==> src/rtl/flash_mp_pkg.sv <==
// Shared types for the flash memory-protection data-region table.
// Used by the region config block and by the per-port region selectors.
package flash_mp_pkg;

    localparam int MpNumRegions = 8;
    localparam int MpAddrW      = 9;
    localparam int IdxW         = $clog2(MpNumRegions);

    typedef struct packed {
        logic rd_en;
        logic prog_en;
        logic erase_en;
        logic ecc_en;
    } data_region_attr_t;

    typedef struct packed {
        logic                lock;
        logic                en;
        data_region_attr_t   attr;
        logic [MpAddrW:0]    size;
        logic [MpAddrW-1:0]  base;
    } region_cfg_t;

    localparam int RegW = $bits(region_cfg_t);

    typedef enum logic {
        StIdle,
        StStaged
    } shadow_state_e;

    // The region must end at or below the top of the page space.
    function automatic logic range_ok(region_cfg_t cfg);
        logic [MpAddrW:0] span_end;
        span_end = {1'b0, cfg.base} + cfg.size;
        return span_end <= {1'b1, {MpAddrW{1'b0}}};
    endfunction

endpackage

==> src/rtl/flash_mp_region_cfg_if.sv <==
// Config access bus of the region table: request/grant in, registered response out.
interface flash_mp_region_cfg_if;
    import flash_mp_pkg::*;

    logic             req;
    logic             we;
    logic [IdxW-1:0]  idx;
    region_cfg_t      wdata;
    logic             gnt;
    logic             ack;
    logic             err;
    region_cfg_t      rdata;

    modport master (output req, we, idx, wdata, input gnt, ack, err, rdata);
    modport slave  (input req, we, idx, wdata, output gnt, ack, err, rdata);

endinterface

==> src/rtl/flash_mp_region_shadow.sv <==
// Shadowed two-write commit: first write stages {idx,data}, an identical second write commits.
module flash_mp_region_shadow
    import flash_mp_pkg::*;
(
    input  logic             clk_i,
    input  logic             rst_i,
    input  logic             wr_i,
    input  logic [IdxW-1:0]  idx_i,
    input  region_cfg_t      wdata_i,
    input  logic             locked_i,
    output logic             commit_o,
    output logic [IdxW-1:0]  commit_idx_o,
    output region_cfg_t      commit_data_o,
    output logic             err_o,
    output logic             mismatch_o
);

    shadow_state_e   state_q, state_d;
    logic [IdxW-1:0] stage_idx_q, stage_idx_d;
    region_cfg_t     stage_data_q, stage_data_d;

    always_comb begin
        // NOTE: every output of this block gets a default first, so no path infers a latch.
        state_d      = state_q;
        stage_idx_d  = stage_idx_q;
        stage_data_d = stage_data_q;
        commit_o     = 1'b0;
        err_o        = 1'b0;
        mismatch_o   = 1'b0;
        if (wr_i) begin
            unique case (state_q)
                StIdle: begin
                    if (locked_i) begin
                        err_o = 1'b1;
                    end else begin
                        stage_idx_d  = idx_i;
                        stage_data_d = wdata_i;
                        state_d      = StStaged;
                    end
                end
                StStaged: begin
                    state_d      = StIdle;
                    stage_idx_d  = '0;
                    stage_data_d = '0;
                    if (idx_i == stage_idx_q && wdata_i == stage_data_q) begin
                        commit_o = range_ok(stage_data_q);
                        err_o    = ~range_ok(stage_data_q);
                    end else begin
                        err_o      = 1'b1;
                        mismatch_o = 1'b1;
                    end
                end
                default: state_d = StIdle;
            endcase
        end
    end

    assign commit_idx_o  = stage_idx_q;
    assign commit_data_o = stage_data_q;

    always_ff @(posedge clk_i or posedge rst_i) begin
        // NOTE: state registers use non-blocking assignments so all flops update together.
        if (rst_i) begin
            state_q      <= StIdle;
            stage_idx_q  <= '0;
            stage_data_q <= '0;
        end else begin
            state_q      <= state_d;
            stage_idx_q  <= stage_idx_d;
            stage_data_q <= stage_data_d;
        end
    end

endmodule

==> src/rtl/flash_mp_region_cfg.sv <==
// Write side of the flash MP data-region table: init sweep, entry array,
// lock handling and the registered config response.
module flash_mp_region_cfg
    import flash_mp_pkg::*;
#(
    parameter int   NumRegions = MpNumRegions,
    parameter int   AddrW      = MpAddrW,
    parameter logic HwDataAttr = 1'b1,
    localparam int  TableW     = NumRegions * (2 * AddrW + 7)
) (
    input  logic                 clk_i,
    input  logic                 rst_i,
    flash_mp_region_cfg_if.slave cfg,
    output logic                 init_done_o,
    output logic                 shadow_err_o,
    output logic [TableW-1:0]    region_cfg_o
);

    region_cfg_t     entries_q [NumRegions];
    region_cfg_t     entries_d [NumRegions];
    logic [IdxW-1:0] count_q, count_d;
    logic            init_done_q, init_done_d;
    logic            shadow_err_q, shadow_err_d;
    logic            ack_q, ack_d;
    logic            err_q, err_d;
    region_cfg_t     rdata_q, rdata_d;

    logic            accept, idx_ok, sh_wr;
    logic            sh_commit, sh_err, sh_mismatch;
    logic [IdxW-1:0] sh_commit_idx;
    region_cfg_t     sh_commit_data, sel_entry, default_entry;

    assign accept    = cfg.req & init_done_q;
    assign idx_ok    = 32'(cfg.idx) < NumRegions;
    assign sel_entry = idx_ok ? entries_q[cfg.idx] : '0;
    assign sh_wr     = accept & cfg.we & idx_ok;

    always_comb begin
        default_entry            = '0;
        default_entry.attr.rd_en = HwDataAttr;
    end

    flash_mp_region_shadow u_shadow (
        .clk_i         (clk_i),
        .rst_i         (rst_i),
        .wr_i          (sh_wr),
        .idx_i         (cfg.idx),
        .wdata_i       (cfg.wdata),
        .locked_i      (sel_entry.lock),
        .commit_o      (sh_commit),
        .commit_idx_o  (sh_commit_idx),
        .commit_data_o (sh_commit_data),
        .err_o         (sh_err),
        .mismatch_o    (sh_mismatch)
    );

    // The init sweep owns the array until it finishes; commits only land afterwards.
    always_comb begin
        entries_d   = entries_q;
        count_d     = count_q;
        init_done_d = init_done_q;
        if (!init_done_q) begin
            entries_d[count_q] = default_entry;
            count_d            = count_q + 1'b1;
            if (32'(count_q) == NumRegions - 1) begin
                init_done_d = 1'b1;
            end
        end else if (sh_commit) begin
            entries_d[sh_commit_idx] = sh_commit_data;
        end
    end

    always_comb begin
        ack_d        = accept;
        err_d        = accept & (~idx_ok | (cfg.we & sh_err));
        rdata_d      = (accept & ~cfg.we) ? sel_entry : '0;
        shadow_err_d = shadow_err_q | sh_mismatch;
    end

    always_ff @(posedge clk_i or posedge rst_i) begin
        if (rst_i) begin
            // NOTE: the entry array is reset because the table must read all-zero until the sweep runs.
            for (int i = 0; i < NumRegions; i++) begin
                entries_q[i] <= '0;
            end
            count_q      <= '0;
            init_done_q  <= 1'b0;
            shadow_err_q <= 1'b0;
            ack_q        <= 1'b0;
            err_q        <= 1'b0;
            rdata_q      <= '0;
        end else begin
            entries_q    <= entries_d;
            count_q      <= count_d;
            init_done_q  <= init_done_d;
            shadow_err_q <= shadow_err_d;
            ack_q        <= ack_d;
            err_q        <= err_d;
            rdata_q      <= rdata_d;
        end
    end

    assign cfg.gnt      = init_done_q;
    assign cfg.ack      = ack_q;
    assign cfg.err      = err_q;
    assign cfg.rdata    = rdata_q;
    assign init_done_o  = init_done_q;
    assign shadow_err_o = shadow_err_q;

    always_comb begin
        region_cfg_o = '0;
        for (int i = 0; i < NumRegions; i++) begin
            region_cfg_o[i*RegW +: RegW] = entries_q[i];
        end
    end

endmodule

==> src/flat_wrapper.sv <==
// flat-port wrapper written by rule: the top's interface ports become plain ports
module flash_mp_region_cfg_flat import flash_mp_pkg::*;
#(
    parameter int   NumRegions = MpNumRegions,
    parameter int   AddrW      = MpAddrW,
    parameter logic HwDataAttr = 1'b1,
    localparam int  TableW     = NumRegions * (2 * AddrW + 7)
)
  (clk_i, rst_i, init_done_o, shadow_err_o, region_cfg_o, cfg_req, cfg_we, cfg_idx, cfg_wdata, cfg_gnt, cfg_ack, cfg_err, cfg_rdata);
  flash_mp_region_cfg_if cfg_i ();
  input  logic clk_i;
  input  logic rst_i;
  output logic init_done_o;
  output logic shadow_err_o;
  output logic [TableW-1:0] region_cfg_o;
  input wire logic [$bits(cfg_i.req)-1:0] cfg_req;
  input wire logic [$bits(cfg_i.we)-1:0] cfg_we;
  input wire logic [$bits(cfg_i.idx)-1:0] cfg_idx;
  input wire logic [$bits(cfg_i.wdata)-1:0] cfg_wdata;
  output wire logic [$bits(cfg_i.gnt)-1:0] cfg_gnt;
  output wire logic [$bits(cfg_i.ack)-1:0] cfg_ack;
  output wire logic [$bits(cfg_i.err)-1:0] cfg_err;
  output wire logic [$bits(cfg_i.rdata)-1:0] cfg_rdata;
  assign cfg_i.req = cfg_req;
  assign cfg_i.we = cfg_we;
  assign cfg_i.idx = cfg_idx;
  assign cfg_i.wdata = cfg_wdata;
  assign cfg_gnt = cfg_i.gnt;
  assign cfg_ack = cfg_i.ack;
  assign cfg_err = cfg_i.err;
  assign cfg_rdata = cfg_i.rdata;
  flash_mp_region_cfg #(.NumRegions(NumRegions), .AddrW(AddrW), .HwDataAttr(HwDataAttr)) u_core (.clk_i(clk_i), .rst_i(rst_i), .cfg(cfg_i), .init_done_o(init_done_o), .shadow_err_o(shadow_err_o), .region_cfg_o(region_cfg_o));
endmodule
==> config.mk <==
export PLATFORM = asap7
export DESIGN_NAME = flash_mp_region_cfg_flat
export DESIGN_NICKNAME = d
export VERILOG_FILES = /design/src/rtl/flash_mp_pkg.sv /design/src/rtl/flash_mp_region_cfg_if.sv /design/src/rtl/flash_mp_region_shadow.sv /design/src/rtl/flash_mp_region_cfg.sv /design/src/flat_wrapper.sv
export SDC_FILE = /design/constraint.sdc
export NUM_CORES = 1
export LEC_CHECK = 0
export BUFFER_PORTS_ARGS = -buffer_cell BUFx2_ASAP7_75t_R
export CORE_MARGIN = 1
export CORE_UTILIZATION = 63
export CORNER = WC
export CTS_CLUSTER_SIZE = 30
export DETAILED_ROUTE_END_ITERATION = 6
export PLACE_DENSITY_LB_ADDON = 0.1
export SLEW_MARGIN = 20
export SYNTH_ARGS = -nofsm -noshare
export SYNTH_HDL_FRONTEND = slang
export SYNTH_SLANG_ARGS = --single-unit
==> constraint.sdc <==
# times in ps, capacitances in fF
create_clock -name clk_i -period 2300 [get_ports clk_i]
set_clock_uncertainty 5 [all_clocks]
set_input_delay 230 -clock clk_i [delete_from_list [all_inputs] [get_ports clk_i]]
set_output_delay 230 -clock clk_i [all_outputs]
set_load 1 [all_outputs]
Word-level counts from Yosys, hierarchy flattened:

Cells that the tools add are included.

* bits in writable memories: 0
* latch bits: 0
* word-level logic and storage cells: 148
* memories kept: 0
* bits in registers: 261
* input bits: 32
* bits in read-only memories: 0

* reduce and logical (&&, ||, !) cells: 4
* equal/unequal tests: 5
* $lt $le $gt $ge: 6
* bitwise gates (word level): 15
* $add $sub $neg: 2
* mux-type cells: 29
* div/mod/pow operators: 0
* shifts and indexed selects: 0
* multipliers: 0

Operators by type and width (count)
* 200-bit two-way mux: 2
* 200-bit bitwise mux: 1
* 192-bit AND: 1
* 192-bit inverter: 1
* 25-bit demux with 3-bit select: 2
* 25-bit two-way mux: 6
* 25-bit binary-select mux with 3-bit select: 1
* 25-bit case mux with 2 select lines: 1
* 25-bit equality test: 1
* 4-bit greater-or-equal comparator, second input constant: 3
* 1-bit two-way mux: 12
* 3-bit inverter with 4-bit output: 3
* 9-bit by 10-bit adder with 10-bit output: 1
* 10-bit less-or-equal comparator, second input constant: 1
* 4-bit by 1-bit less-than comparator with 1-bit output, second input constant: 2
* 8-bit OR: 1
* 3-bit case mux with 2 select lines: 1
* 1-bit AND: 5
* 2-bit inequality test, second input constant: 2
* 1-bit case mux with 2 select lines: 2
* 3-bit by 1-bit adder with 3-bit output, second input constant: 1
* 3-bit equality test: 1
* 3-bit equality test, second input constant: 1
* 1-bit logical AND: 3
* 4 further kinds: 6

Logic depth before layout (Yosys ltp):

Gate-level depths: netlist of run 1.

* word-level depth: 9
* mapped depth: 11
* gate-level depth less buffers: 8

By module:

Synthesis of run 1 repeated with hierarchy kept, for this count alone.

* cell total of the unflattened synthesis: 1512
* area total of the unflattened synthesis: 213.641 µm²

By module, submodules not included
* flash_mp_region_cfg: sequential area each 87.947 µm², cells each 1301, area each 182.250 µm², instances 1
* flash_mp_region_shadow: sequential area each 10.993 µm², cells each 211, area each 31.391 µm², instances 1

Worst setup path after synthesis of run 1:

Ideal clock, no wire load.

* path type: in2reg
* from: input cfg_idx[2]
* to: register u_core.entries_q, in the netlist u_core.region_cfg_o[181]
* data required time: 2260.9 ps
* cell stages on the path: 9
* setup slack: 1599.1 ps
* data arrival time: 661.8 ps
* setup time: 34.1 ps
* cells stage by stage: BUFx2 XOR2x2 AND4x1 AND4x1 BUFx3 AND5x1 BUFx2 AND4x1 OR3x1

* longest elaborated chain between the ends: 6

Ends and longest elaborated chain
* start: declaration: RTL line flat_wrapper.sv:18 `input wire logic [$bits(cfg_i.idx)-1:0] cfg_idx;`
* 3-bit equality test: RTL line flash_mp_region_shadow.sv:45 `if (idx_i == stage_idx_q && wdata_i == stage_data_q) begin`
* 1-bit logical AND: RTL line flash_mp_region_shadow.sv:45
* 1-bit two-way mux: RTL line flash_mp_region_shadow.sv:45
* 1-bit two-way mux: RTL line flash_mp_region_shadow.sv:31 `unique case (state_q)`
* 1-bit two-way mux: RTL line flash_mp_region_shadow.sv:30 `if (wr_i) begin`
* 2-bit inequality test (no source line)
* end signal: assignment: RTL line flash_mp_region_cfg.sv:93 `entries_q <= entries_d;`
* end: declaration: RTL line flash_mp_region_cfg.sv:19 `region_cfg_t entries_q [NumRegions];`

No other way between the ends.
A chain may end at the register's enable or synchronous reset.

Final worst setup path of run 1:

* from: register u_core.u_shadow.stage_data_q, in the netlist u_core.u_shadow.commit_data_o[11]
* to: register u_core.entries_q, in the netlist u_core.region_cfg_o[115]

* longest elaborated chain between the ends: 6

Ends and longest elaborated chain
* start: declaration: RTL line flash_mp_region_shadow.sv:20 `region_cfg_t stage_data_q, stage_data_d;`
* start signal: assignment: RTL line flash_mp_region_shadow.sv:70 `stage_data_q <= stage_data_d;`
* 9-bit by 10-bit adder with 10-bit output or 25-bit equality test (tied branches): RTL line flash_mp_pkg.sv:34, flash_mp_region_shadow.sv:45
* 10-bit less-or-equal comparator or 1-bit logical AND (tied branches): RTL line flash_mp_pkg.sv:35, flash_mp_region_shadow.sv:45
* 1-bit two-way mux (*): RTL line flash_mp_region_shadow.sv:45
* 1-bit two-way mux (*): RTL line flash_mp_region_shadow.sv:31
* 1-bit two-way mux (*): RTL line flash_mp_region_shadow.sv:30
* 2-bit inequality test (no source line) (*)

Mark *: on every way between the ends. The rest lies on a longest branch, timed or not.

==> metrics.csv, run 1 <==
stage,metric,value,unit
outcome,status,"complete, no violations",
routing,M2 Wirelength,1.901,mm
clock_network,Sink Count,261,
floorplanning,Die H,21.11,um
placement,HPWL Detailed,4.185,mm
routing,final wirelength,5.880,mm
logic_synthesis,Mapped Avg Cell Area,0.1415,sq um
cells_and_area,multi-input logic area,103.1,sq um
worst_setup_path,Setup crit start,u_core.u_shadow.commit_data_o[11]$_DFFE_PP0P_,
sta,slew margin rel.,20.05,%
worst_setup_path,worst r2r path cells,9,
cells_and_area,Fillers,1972,
logic_synthesis,"Seq/Total Area, Yosys",43.02,%
cells_and_area,"leading cell type in the layout, fill and taps excluded",BUFx2,
worst_setup_path,cell chain of the critical path,XNOR2x1 -> OR4x1 -> AOI211x1 -> OA31x2 -> XNOR2x2 -> AO31x2 -> AO33x2 -> BUFx2 -> OAI22x1,
placement,IO Port Bufs,261,
worst_setup_path,crit path max-delay cell type,AO33x2,
worst_setup_path,crit path kind,reg2reg,
sta,final setup violation count,0,
cells_and_area,Register Area,98.94,sq um
cells_and_area,Area growth syn-to-layout,14.14,%
clock_network,"CTS clk-pin slew, worst paths",23,ps
global_route,"Remaining Overflow, GRT",0,
min_path,Hold Path Sink,u_core.region_cfg_o[173]$_DFFE_PP0P_,
floorplanning,core area,360.3,sq um
min_path,Worst Hold Depth,1,
cells_and_area,ant diodes,0,
sta,worst-margin pin slew,255.8,ps
routing,1st-pass router iterations,4,
floorplanning,Ports,262,
routing,wire per inst,2.645,um
routing,uppermost layer routed,M6,
logic_synthesis,ys flop type,DFFASRHQNx1,
logic_synthesis,synth warn,1,
routing,DR WL M4,987,um
sta,crit path time final,884.8,ps
routing,via count,17620,
routing,"antenna viol nets, final",0,
logic_synthesis,Yosys cell types,44,
pwr,total power,218.2,uW
job,total of max-cap violations,0,
floorplanning,Initial Utilization,63.84,%
floorplanning,chip width,21.11,um
clock_network,TritonCTS buffer count,34,
logic_synthesis,Post-Synthesis Cells,1625,
min_path,hold wc startpoint,u_core.region_cfg_o[173]$_DFFE_PP0P_,
worst_setup_path,crit start category,flop,
clock_network,setup bufs post-CTS,0,
worst_setup_path,WP data arrival,973,ps
worst_setup_path,cell family with most CP delay,compound AO/OA/AOI/OAI gates,
worst_setup_path,Reg-to-Reg End,u_core.region_cfg_o[115]$_DFFE_PP0P_,
routing,vias per cell,7.927,
pwr,P per Cell Area,831.2,mW/mm^2
sta,FMAX,1130,MHz
clock_network,Clock Tree Root,BUFx4,
pwr,LEAKAGE,3057,nW
sta,final hold vios,0,
worst_setup_path,crit path max fanout,37,
floorplanning,row count,70,
placement,gpl congestion,0.5752,
logic_synthesis,Synth Register Bits,261,
worst_setup_path,CP required,2389,ps
logic_synthesis,mapped cell area,230.0,sq um
worst_setup_path,CP Buf/Inv Count,1,
routing,M3 WL,2.818,mm
clock_network,H-tree depth,2,
sta,RSZ-0062 raised after global routing,no,
min_path,worst min path class,reg2reg,
global_route,largest net degree at the start of global routing,83,
global_route,global-route wire length before repair,8.799,mm
worst_setup_path,Worst path max stage delay,147,ps
routing,Starting DRT DRC Count,516,
global_route,gr usage total,15.43,%
worst_setup_path,CP Capture Type,flop,
clock_network,hold_buf cts,0,
sta,Slew Limit Fails,0,
cells_and_area,Nets,2091,
worst_setup_path,FF-to-FF setup slack,1415,ps
global_route,vias in the first global route,15150,
clock_network,Clock Latency Late Sink,139,ps
sta,fin crit share,38.47,%
sta,Setup TNS,0,ps
routing,residual DRC count,0,
clock_network,CTS tree,built,
logic_synthesis,"Async S/R FF share, synth",100.0,%
clock_network,Post-CTS Resized,0,
placement,post-placement cell area,251.0,sq um
floorplanning,Die ar.,445.5,sq um
cells_and_area,"Design Area, Final",262.5,sq um
cells_and_area,most frequent cells in the layout,"BUFx2, INVx1, DFFASRHQNx1, TIEHIx1, NAND2x1",
worst_setup_path,CP Depth,9,
cells_and_area,share of cells above drive strength 1,31.25,%
clock_network,Clock Path Buffers,3,
pwr,Peak VDD IR,0.3536,mV
worst_setup_path,worst r2r src,u_core.u_shadow.commit_data_o[11]$_DFFE_PP0P_,
==> area by class of cell <==
| type | count | share of cell area, % |
|---|---|---|
| clock buffers | 57 | 3.210 |
| flip-flops and latches | 261 | 37.69 |
| inverters | 270 | 4.532 |
| repair buffers | 303 | 9.292 |
| tie cells | 261 | 4.349 |
| well taps | 140 | 1.555 |
| multi-input cells | 928 | 39.29 |
| clock inverters | 3 | 0.08331 |
==> synth_stat cells (all sizes together) (3+ instances only) <==
master | n | area (sq um)
INV | 270 | 11.82
DFFASRHQN | 261 | 98.94
BUF | 165 | 16.11
NAND2 | 114 | 9.973
OA211 | 102 | 11.90
OR2 | 101 | 8.923
OAI22 | 96 | 14.00
AO21 | 78 | 6.823
OR3 | 77 | 6.736
OAI21 | 74 | 8.631
AND3 | 49 | 4.287
AOI211 | 41 | 7.173
AND4 | 35 | 3.572
XOR2 | 34 | 5.453
NOR2 | 30 | 2.624
AO22 | 29 | 3.805
XNOR2 | 13 | 2.114
AND2 | 12 | 1.050
OA21 | 5 | 0.5103
OR5 | 5 | 0.5832
AND5 | 4 | 0.4666
AO32 | 3 | 0.3499
AOI21 | 3 | 0.3499
MAJ | 3 | 0.3937
NOR3 | 3 | 0.4811
OA22 | 3 | 0.4374
OR4 | 3 | 0.3353
==> through the flow <==
| stage | cells | util, % | setup slack [ps] | hold slack, ps |
|---|---|---|---|---|
| 2_1_floorplan | 1885 | - | 796.2 | 72.91 |
| 3_3_place_gp | 2149 | 69.66 | 1391 | 78.95 |
| 3_5_place_dp | 2149 | 69.66 | 1378 | 78.66 |
| 4_1_cts | 2209 | 72.06 | 1432 | 79.08 |
| 5_1_grt | 2223 | 72.87 | 1402 | 80.47 |
| 6_report | 2223 | 72.87 | 1415 | 78.95 |
==> cells by family (layout without fill, tap and decap cells) <==
| logic type | Yosys count | in the layout | share of synthesized area (%) |
|---|---|---|---|
| AOI/OAI and AO/OA | 444 | 444 | 24.32 |
| xor gates and xnor gates | 47 | 47 | 3.290 |
| adders and majority gates | 3 | 3 | 0.1712 |
| buffers and inverters | 435 | 633 | 12.15 |
| DFF | 261 | 261 | 43.02 |
| other | 1 | 261 | 0.01902 |
| and+or+nand+nor | 434 | 434 | 17.04 |
==> flip-flops by register name (all words and copies together) (netlist names) <==
name / count
u_core.cfg.rdata: 25
u_core.u_shadow.commit_data_o: 25
u_core.count_q: 3
u_core.u_shadow.commit_idx_o: 3
u_core.cfg.gnt: 1
u_core.u_shadow.state_q: 1
u_core.cfg.err: 1
u_core.cfg.ack: 1
u_core.shadow_err_o: 1
u_core.region_cfg_o: 200
==> worst max-delay path by stage <==
| stage | to | slack (ps) |
|---|---|---|
| after CTS | u_core.region_cfg_o[114]$_DFFE_PP0P_ | 1432 |
| after global routing | u_core.region_cfg_o[117]$_DFFE_PP0P_ | 1402 |
| after detailed placement | u_core.u_shadow.commit_data_o[15]$_DFFE_PP0P_ | 1378 |
| final | u_core.region_cfg_o[115]$_DFFE_PP0P_ | 1415 |
| after floorplan | u_core.cfg.ack$_DFF_PP0_ | 796 |
| after global placement | u_core.u_shadow.commit_data_o[16]$_DFFE_PP0P_ | 1391 |
==> metal layers <==
layer	track usage [%]	vias to the layer above
M1	-	6039
M2	38.51	9584
M3	30.28	1759
M4	4.329	237
M5	2.903	2
M6	0	0
M7	0	-
==> power breakdown <==
part / internal (mW) / switching (mW)
clock network: 0.0536 / 0.0381
logic: 0.0207 / 0.0319
registers: 0.0654 / 0.00552
total: 0.140 / 0.0755
Power figures use the tool's default switching activity.
==> inputs of run 2 (changes only) <==
- ABC_AREA: default -> 1
- CORE_UTILIZATION: 63 -> 54
- clock period: 2300 -> 800 ps (I/O delays scaled with it)
==> metrics.csv, run 2 <==
stage,metric,value,unit,change
global_route,vias in the first global route,19740,,+30%
min_path,Hold Path Sink,u_core.u_shadow.commit_data_o[2]$_DFFE_PP0P_,,
clock_network,Clock Tree Root,BUFx8,,
floorplanning,Initial Utilization,54.63,%,-9.2 points
floorplanning,Die ar.,633.2,sq um,+42%
logic_synthesis,mapped cell area,289.8,sq um,+26%
clock_network,H-tree depth,1,,-1
cells_and_area,share of cells above drive strength 1,39.20,%,+8.0 points
logic_synthesis,"Seq/Total Area, Yosys",34.15,%,-8.9 points
worst_setup_path,WP data arrival,817,ps,-157 ps
sta,crit path time final,733.1,ps,-151.7 ps
sta,final hold vios,0,,unchanged
worst_setup_path,crit path max fanout,24,,-35%
logic_synthesis,post-synth top area share,34.15,%,-8.9 points
floorplanning,Ports,262,,unchanged
global_route,"Remaining Overflow, GRT",0,,unchanged
pwr,total power,633.3,uW,+190%
logic_synthesis,Yosys cell types,35,,-20%
clock_network,Post-CTS Resized,0,,unchanged
sta,Setup TNS,0,ps,unchanged
routing,via count,22810,,+29%
global_route,global-route wire length before repair,12.49,mm,+42%
global_route,gr usage total,16.02,%,+0.58 points
worst_setup_path,worst r2r src,u_core.u_shadow.commit_data_o[1]$_DFFE_PP0P_,,
worst_setup_path,worst r2r path cells,13,,+4
logic_synthesis,most frequent cell after synthesis,NOR2x2,,
routing,Starting DRT DRC Count,456,,-12%
sta,RSZ-0062 raised after global routing,no,,
worst_setup_path,Worst path max stage delay,149,ps,+2 ps
clock_network,TritonCTS buffer count,17,,-50%
outcome,status,"complete, no violations",,
worst_setup_path,crit start category,flop,,
sta,fin crit share,91.63,%,+53 points
clock_network,"CTS clk-pin slew, worst paths",24,ps,about the same
logic_synthesis,ys flop type,DFFASRHQNx1,,
routing,vias per cell,8.268,,+4.3%
logic_synthesis,synth warn,1,,unchanged
clock_network,hold_buf cts,26,,+26
floorplanning,core area,530.4,sq um,+47%
logic_synthesis,Synth top cells by count,"NOR2x2, DFFASRHQNx1, AOI21x1",,
routing,wire per inst,3.131,um,+18%
logic_synthesis,largest cells by area after synthesis,"DFFASRHQNx1, NOR2x2, AOI21x1, AO32x1, AO21x1",,
worst_setup_path,cell family with most CP delay,compound AO/OA/AOI/OAI gates,,
placement,HPWL Detailed,6.038,mm,+44%
routing,final wirelength,8.639,mm,+47%
min_path,hold wc startpoint,cfg_wdata[2],,
pwr,Peak VDD IR,1.351,mV,+280%
cells_and_area,"leading cell type in the layout, fill and taps excluded",NOR2x2,,
worst_setup_path,CP Capture Type,flop,,
clock_network,Clock Path Buffers,3,,unchanged
worst_setup_path,CP Buf/Inv Count,2,,+1
cells_and_area,most frequent cells in the layout,"NOR2x2, BUFx2, DFFASRHQNx1, TIEHIx1, AOI21x1",,
clock_network,Sink Count,261,,unchanged
cells_and_area,Nets,2611,,+25%
pwr,LEAKAGE,4601,nW,+50%
worst_setup_path,crit path kind,reg2reg,,
cells_and_area,Layout Cells excl Fill,2759,,+24%
floorplanning,chip width,25.16,um,+19%
worst_setup_path,crit path max-delay cell type,DFFASRHQNx1,,
routing,1st-pass router iterations,6,,+2
min_path,Worst Hold Depth,3,,+2
clock_network,setup bufs post-CTS,0,,unchanged
cells_and_area,"Design Area, Final",328.2,sq um,+25%
global_route,largest net degree at the start of global routing,91,,+9.6%
placement,Cells after DPL,2686,,+25%
sta,Slew Limit Fails,0,,unchanged
worst_setup_path,FF-to-FF setup slack,67,ps,-1348 ps
clock_network,CTS tree,built,,
sta,worst-margin pin slew,255.6,ps,-0.2782 ps
sta,final setup violation count,0,,unchanged
logic_synthesis,"area leader, netlist",DFFASRHQNx1,,
logic_synthesis,Synth Register Bits,261,,unchanged
cells_and_area,Area growth syn-to-layout,13.27,%,
logic_synthesis,Mapped Avg Cell Area,0.1378,sq um,-2.7%
placement,IO Port Bufs,261,,unchanged
placement,gpl congestion,0.6319,,+9.9%
routing,"antenna viol nets, final",0,,unchanged
sta,Min Hold Slack,10.81,ps,-68.14 ps
routing,M2 Wirelength,2.880,mm,+51%
job,total of max-cap violations,0,,unchanged
sta,slew margin rel.,20.14,%,+0.087 points
worst_setup_path,CP required,884,ps,-1505 ps
logic_synthesis,Post-Synthesis Cells,2103,,+29%
sta,FMAX,1364,MHz,+21%
cells_and_area,max FFs per register,200,,unchanged
cells_and_area,ant diodes,0,,unchanged
floorplanning,Die H,25.16,um,+19%
logic_synthesis,"Async S/R FF share, synth",100.0,%,unchanged
worst_setup_path,Reg-to-Reg End,u_core.region_cfg_o[69]$_DFFE_PP0P_,,
clock_network,Clock Latency Late Sink,126,ps,-13 ps
routing,M3 WL,4.421,mm,+57%
routing,DR WL M4,1.132,mm,+15%
pwr,P per Cell Area,1930,mW/mm^2,+130%
floorplanning,row count,85,,+21%
min_path,worst min path class,in2reg,,
placement,post-placement cell area,315.4,sq um,+26%
worst_setup_path,cell chain of the critical path,NOR2x2 -> AOI21x1 -> INVx2 -> AOI21x1 -> OAI21x1 -> XOR2x2 -> NAND3x1 -> OAI21x1 -> NAND3x2 -> OAI21x1 -> BUFx6f -> NOR2x2 -> NOR2x2,,
routing,residual DRC count,0,,unchanged
[run 2: cell count changes after synthesis, sizes merged, moves of 40 or more]
| cell | previous run | this run |
|---|---|---|
| AO21 | 78 | 210 |
| AO32 | 3 | 192 |
| AOI21 | 3 | 218 |
| AOI211 | 41 | 1 |
| NOR2 | 30 | 452 |
| OA21 | 5 | 61 |
| OA211 | 102 | 0 |
| OAI21 | 74 | 21 |
| OAI22 | 96 | 0 |
| OR2 | 101 | 1 |
| OR3 | 77 | 2 |
[run 2: area by class of cell]
cell class	instances	area [sq um]
Inverter	309	16.10
Tap cell	170	4.957
Clock inverter	4	0.2916
Fill cell	2951	202.2
Multi-Input combinational cell	1357	158.2
Sequential cell	261	98.94
Timing Repair Buffer	372	32.05
Tie cell	261	11.42
Clock buffer	25	6.299
[run 2: worst max-delay path by stage]
stage,from,endpoint,cells after the start
2_1_floorplan,rst_i,u_core.cfg.ack$_DFF_PP0_,1
3_3_place_gp,u_core.u_shadow.commit_data_o[1]$_DFFE_PP0P_,u_core.region_cfg_o[143]$_DFFE_PP0P_,13
3_5_place_dp,u_core.u_shadow.commit_data_o[1]$_DFFE_PP0P_,u_core.region_cfg_o[141]$_DFFE_PP0P_,13
4_1_cts,u_core.u_shadow.commit_data_o[1]$_DFFE_PP0P_,u_core.region_cfg_o[143]$_DFFE_PP0P_,13
5_1_grt,u_core.u_shadow.commit_data_o[1]$_DFFE_PP0P_,u_core.region_cfg_o[57]$_DFFE_PP0P_,13
6_report,u_core.u_shadow.commit_data_o[1]$_DFFE_PP0P_,u_core.region_cfg_o[69]$_DFFE_PP0P_,13
[run 2: metal layers]
| metal | share of wire [%] | GRT usage, % | vias to the layer above |
|---|---|---|---|
| M7 | 0.046 | 0.07021 | - |
| M6 | 0 | 0 | 2 |
| M5 | 2.3 | 2.629 | 2 |
| M4 | 13 | 4.312 | 195 |
| M3 | 51 | 33.69 | 1988 |
| M2 | 33 | 37.22 | 12920 |
| M1 | - | - | 7700 |
[run 2: where the power goes]
part           internal, mW  switching (mW)  leakage (nW)
sequential            0.188          0.0154           495
clock                 0.129           0.114           138
combinational        0.0675           0.115          3970
total                 0.385           0.244          4600
[run 2: cells by family (layout without fill, tap and decap cells)]
family,after synthesis,in the layout,share of synthesized area (%)
xor gates and xnor gates,45,45,2.521
and+or+nand+nor,579,579,24.81
AOI/OAI and AO/OA,731,731,27.17
adders and majority gates,2,2,0.09057
buffers and inverters,484,710,11.25
other,1,261,0.01510
DFF,261,261,34.15
[run 2: per-stage QoR]
step	util, %	setup slack (ps)
final	61.88	66.92
after global routing	61.88	38.04
after global placement	59.33	88.90
after detailed placement	59.46	81.09
after floorplan	-	94.32
after CTS	61.06	74.31
[run 2: tightest hold or removal path, stage by stage]
cell,delay (ps)
BUFx2,23
BUFx2,28
AO22x1,32
==> inputs of run 3 (changes only) <==
- GPL_ROUTABILITY_DRIVEN: default -> 0
- MAX_ROUTING_LAYER: default -> M5
==> metrics.csv, run 3 (synthesis results as in run 2) <==
stage,metric,value,unit,change
outcome,status,"complete, no violations",,
cells_and_area,share of cells above drive strength 1,39.32,%,+0.12 points
min_path,Hold Path Sink,u_core.u_shadow.commit_data_o[2]$_DFFE_PP0P_,,
cells_and_area,Register Area,98.94,sq um,unchanged
routing,via count,22710,,-0.43%
sta,Setup TNS,0,ps,unchanged
pwr,LEAKAGE,4567,nW,-0.73%
routing,M3 WL,4.410,mm,-0.25%
sta,fin crit share,95.33,%,+3.7 points
pwr,internal power,396.0,uW,+3.0%
pwr,Sw Ratio,38.38,%,-0.18 points
floorplanning,Die H,25.16,um,unchanged
clock_network,Clock Tree Root,BUFx8,,
clock_network,"CTS clk-pin slew, worst paths",24,ps,about the same
clock_network,Sink Count,261,,unchanged
routing,1st-pass router iterations,6,,unchanged
clock_network,CTS tree,built,,
cells_and_area,Area growth syn-to-layout,13.17,%,about the same
job,total of max-cap violations,0,,unchanged
clock_network,Clock Latency Late Sink,130,ps,+4 ps
cells_and_area,Layout Cells excl Fill,2764,,+0.18%
sta,crit path time final,762.6,ps,+29.53 ps
cells_and_area,ant diodes,0,,unchanged
worst_setup_path,FF-to-FF setup slack,37,ps,-30 ps
cells_and_area,Fillers,2897,,-1.8%
global_route,gr usage total,20.93,%,+4.9 points
routing,Starting DRT DRC Count,574,,+26%
routing,wire per inst,3.126,um,-0.16%
floorplanning,chip width,25.16,um,unchanged
routing,vias per cell,8.217,,-0.61%
placement,Cells after DPL,2689,,+0.11%
pwr,Comb pwr share,29.0,%,-0.4 points
cells_and_area,Nets,2614,,+0.11%
global_route,"Remaining Overflow, GRT",0,,unchanged
cells_and_area,"leading cell type in the layout, fill and taps excluded",BUFx2,,
worst_setup_path,CP Capture Type,flop,,
pwr,Clock Power Share,39.9,%,+1.4 points
cells_and_area,multi-input logic area,158.2,sq um,unchanged
sta,RSZ-0062 raised after global routing,no,,
sta,worst-margin pin slew,255.9,ps,+0.3083 ps
pwr,Reg power frac,31.1,%,-1.1 points
global_route,largest net degree at the start of global routing,83,,-8.8%
global_route,global-route wire length before repair,12.54,mm,+0.35%
floorplanning,row count,85,,unchanged
worst_setup_path,CP required,885,ps,about the same
pwr,Peak VDD IR,1.424,mV,+5.4%
clock_network,hold_buf cts,27,,+3.8%
routing,DR WL M4,1.135,mm,+0.27%
placement,HPWL Detailed,6.053,mm,+0.26%
worst_setup_path,worst r2r src,u_core.u_shadow.commit_data_o[10]$_DFFE_PP0P_,,
worst_setup_path,WP data arrival,847,ps,+31 ps
pwr,P per Cell Area,1982,mW/mm^2,+2.7%
min_path,Worst Hold Depth,3,,unchanged
clock_network,setup bufs post-CTS,0,,unchanged
min_path,worst min path class,in2reg,,
worst_setup_path,crit path kind,reg2reg,,
cells_and_area,most frequent cells in the layout,"BUFx2, NOR2x2, DFFASRHQNx1, TIEHIx1, AOI21x1",,
sta,FMAX,1311,MHz,-3.9%
floorplanning,Initial Utilization,54.63,%,unchanged
cells_and_area,max FFs per register,200,,unchanged
clock_network,TritonCTS buffer count,18,,+1
global_route,vias in the first global route,19480,,-1.4%
routing,final wirelength,8.641,mm,about the same
floorplanning,core area,530.4,sq um,unchanged
clock_network,Clock Path Buffers,3,,unchanged
routing,"antenna viol nets, final",0,,unchanged
worst_setup_path,worst r2r path cells,14,,+1
floorplanning,Ports,262,,unchanged
clock_network,H-tree depth,1,,unchanged
routing,M2 Wirelength,2.869,mm,-0.38%
sta,final hold vios,0,,unchanged
pwr,P_sw,249.4,uW,+2.1%
sta,slew margin rel.,20.04,%,-0.096 points
min_path,hold wc startpoint,cfg_wdata[2],,
worst_setup_path,crit start category,flop,,
floorplanning,Die ar.,633.2,sq um,unchanged
routing,residual DRC count,0,,unchanged
sta,final setup violation count,0,,unchanged
worst_setup_path,crit path max fanout,25,,+4.2%
placement,IO Port Bufs,261,,unchanged
worst_setup_path,Reg-to-Reg End,u_core.region_cfg_o[93]$_DFFE_PP0P_,,
sta,Slew Limit Fails,0,,unchanged
clock_network,Post-CTS Resized,0,,unchanged
[run 3: cell count changes in the layout (fill, tap and decap cells not counted), sizes merged]
cell / before / now
BUF: 397 / 403
INV: 313 / 311
CKINVDC: 0 / 1
[run 3: critical path, cell delays in order, from the launching register on]
cell and delay, ps:
DFFASRHQNx1 142, NOR2x2 49, AOI21x1 54, INVx2 27
AOI21x1 23, OAI21x1 22, XOR2x2 54, NOR2x1 18
NAND3x1 22, AOI21x1 58, BUFx2 75, NAND3x2 25
BUFx5 75, AOI21x1 37, NOR2x2 20
[run 3: area by class of cell]
| type | count | share of cell area, % |
|---|---|---|
| multi-input cells | 1357 | 48.24 |
| flip-flops and latches | 261 | 30.17 |
| repair buffers | 374 | 9.430 |
| inverters | 309 | 4.909 |
| tie cells | 261 | 3.481 |
| clock buffers | 29 | 2.099 |
| well taps | 170 | 1.512 |
| clock inverters | 3 | 0.1601 |
[run 3: stage by stage]
stage          hold WS (ps)  setup slack [ps]  area (sq um)  utilization [%]  power, mW
2_1_floorplan         83.83             94.32         301.2                -     0.3511
3_3_place_gp          97.35             58.36         314.9            59.37     0.3870
3_5_place_dp          99.33             51.17         315.4            59.45     0.3884
4_1_cts               5.202             42.51         324.7            61.22     0.6442
5_1_grt               4.237             8.323         327.9            61.82     0.6645
6_report              8.794             37.39         327.9            61.82     0.6500
[run 3: routing by layer]
metal	vias to the layer above	GRT usage, %	share of wire (%)
M1	7709	-	-
M2	12790	37.06	33
M3	1981	33.95	51
M4	232	4.330	13
M5	0	2.755	2.6
M6	0	-	0
M7	-	-	0
[run 3: worst max path at each step]
stage	startpoint	to	slack (ps)	cells past startpoint
floorplan	rst_i	u_core.cfg.ack$_DFF_PP0_	94	1
global placement	u_core.u_shadow.commit_data_o[10]$_DFFE_PP0P_	u_core.region_cfg_o[111]$_DFFE_PP0P_	58	14
detailed placement	u_core.u_shadow.commit_data_o[10]$_DFFE_PP0P_	u_core.region_cfg_o[118]$_DFFE_PP0P_	51	14
CTS	u_core.u_shadow.commit_data_o[10]$_DFFE_PP0P_	u_core.region_cfg_o[118]$_DFFE_PP0P_	43	14
global route	u_core.u_shadow.commit_data_o[10]$_DFFE_PP0P_	u_core.region_cfg_o[101]$_DFFE_PP0P_	8	14
finish	u_core.u_shadow.commit_data_o[10]$_DFFE_PP0P_	u_core.region_cfg_o[93]$_DFFE_PP0P_	37	14
[run 3: power by group through the flow]
| stage | combinational [mW] | sequential [mW] | clock, mW |
|---|---|---|---|
| final | 0.188 | 0.202 | 0.259 |
| after global routing | 0.194 | 0.203 | 0.267 |
| after CTS | 0.184 | 0.202 | 0.258 |
| after detailed placement | 0.182 | 0.206 | 0 |
| after global placement | 0.181 | 0.206 | 0 |
| after floorplan | 0.152 | 0.199 | 0 |
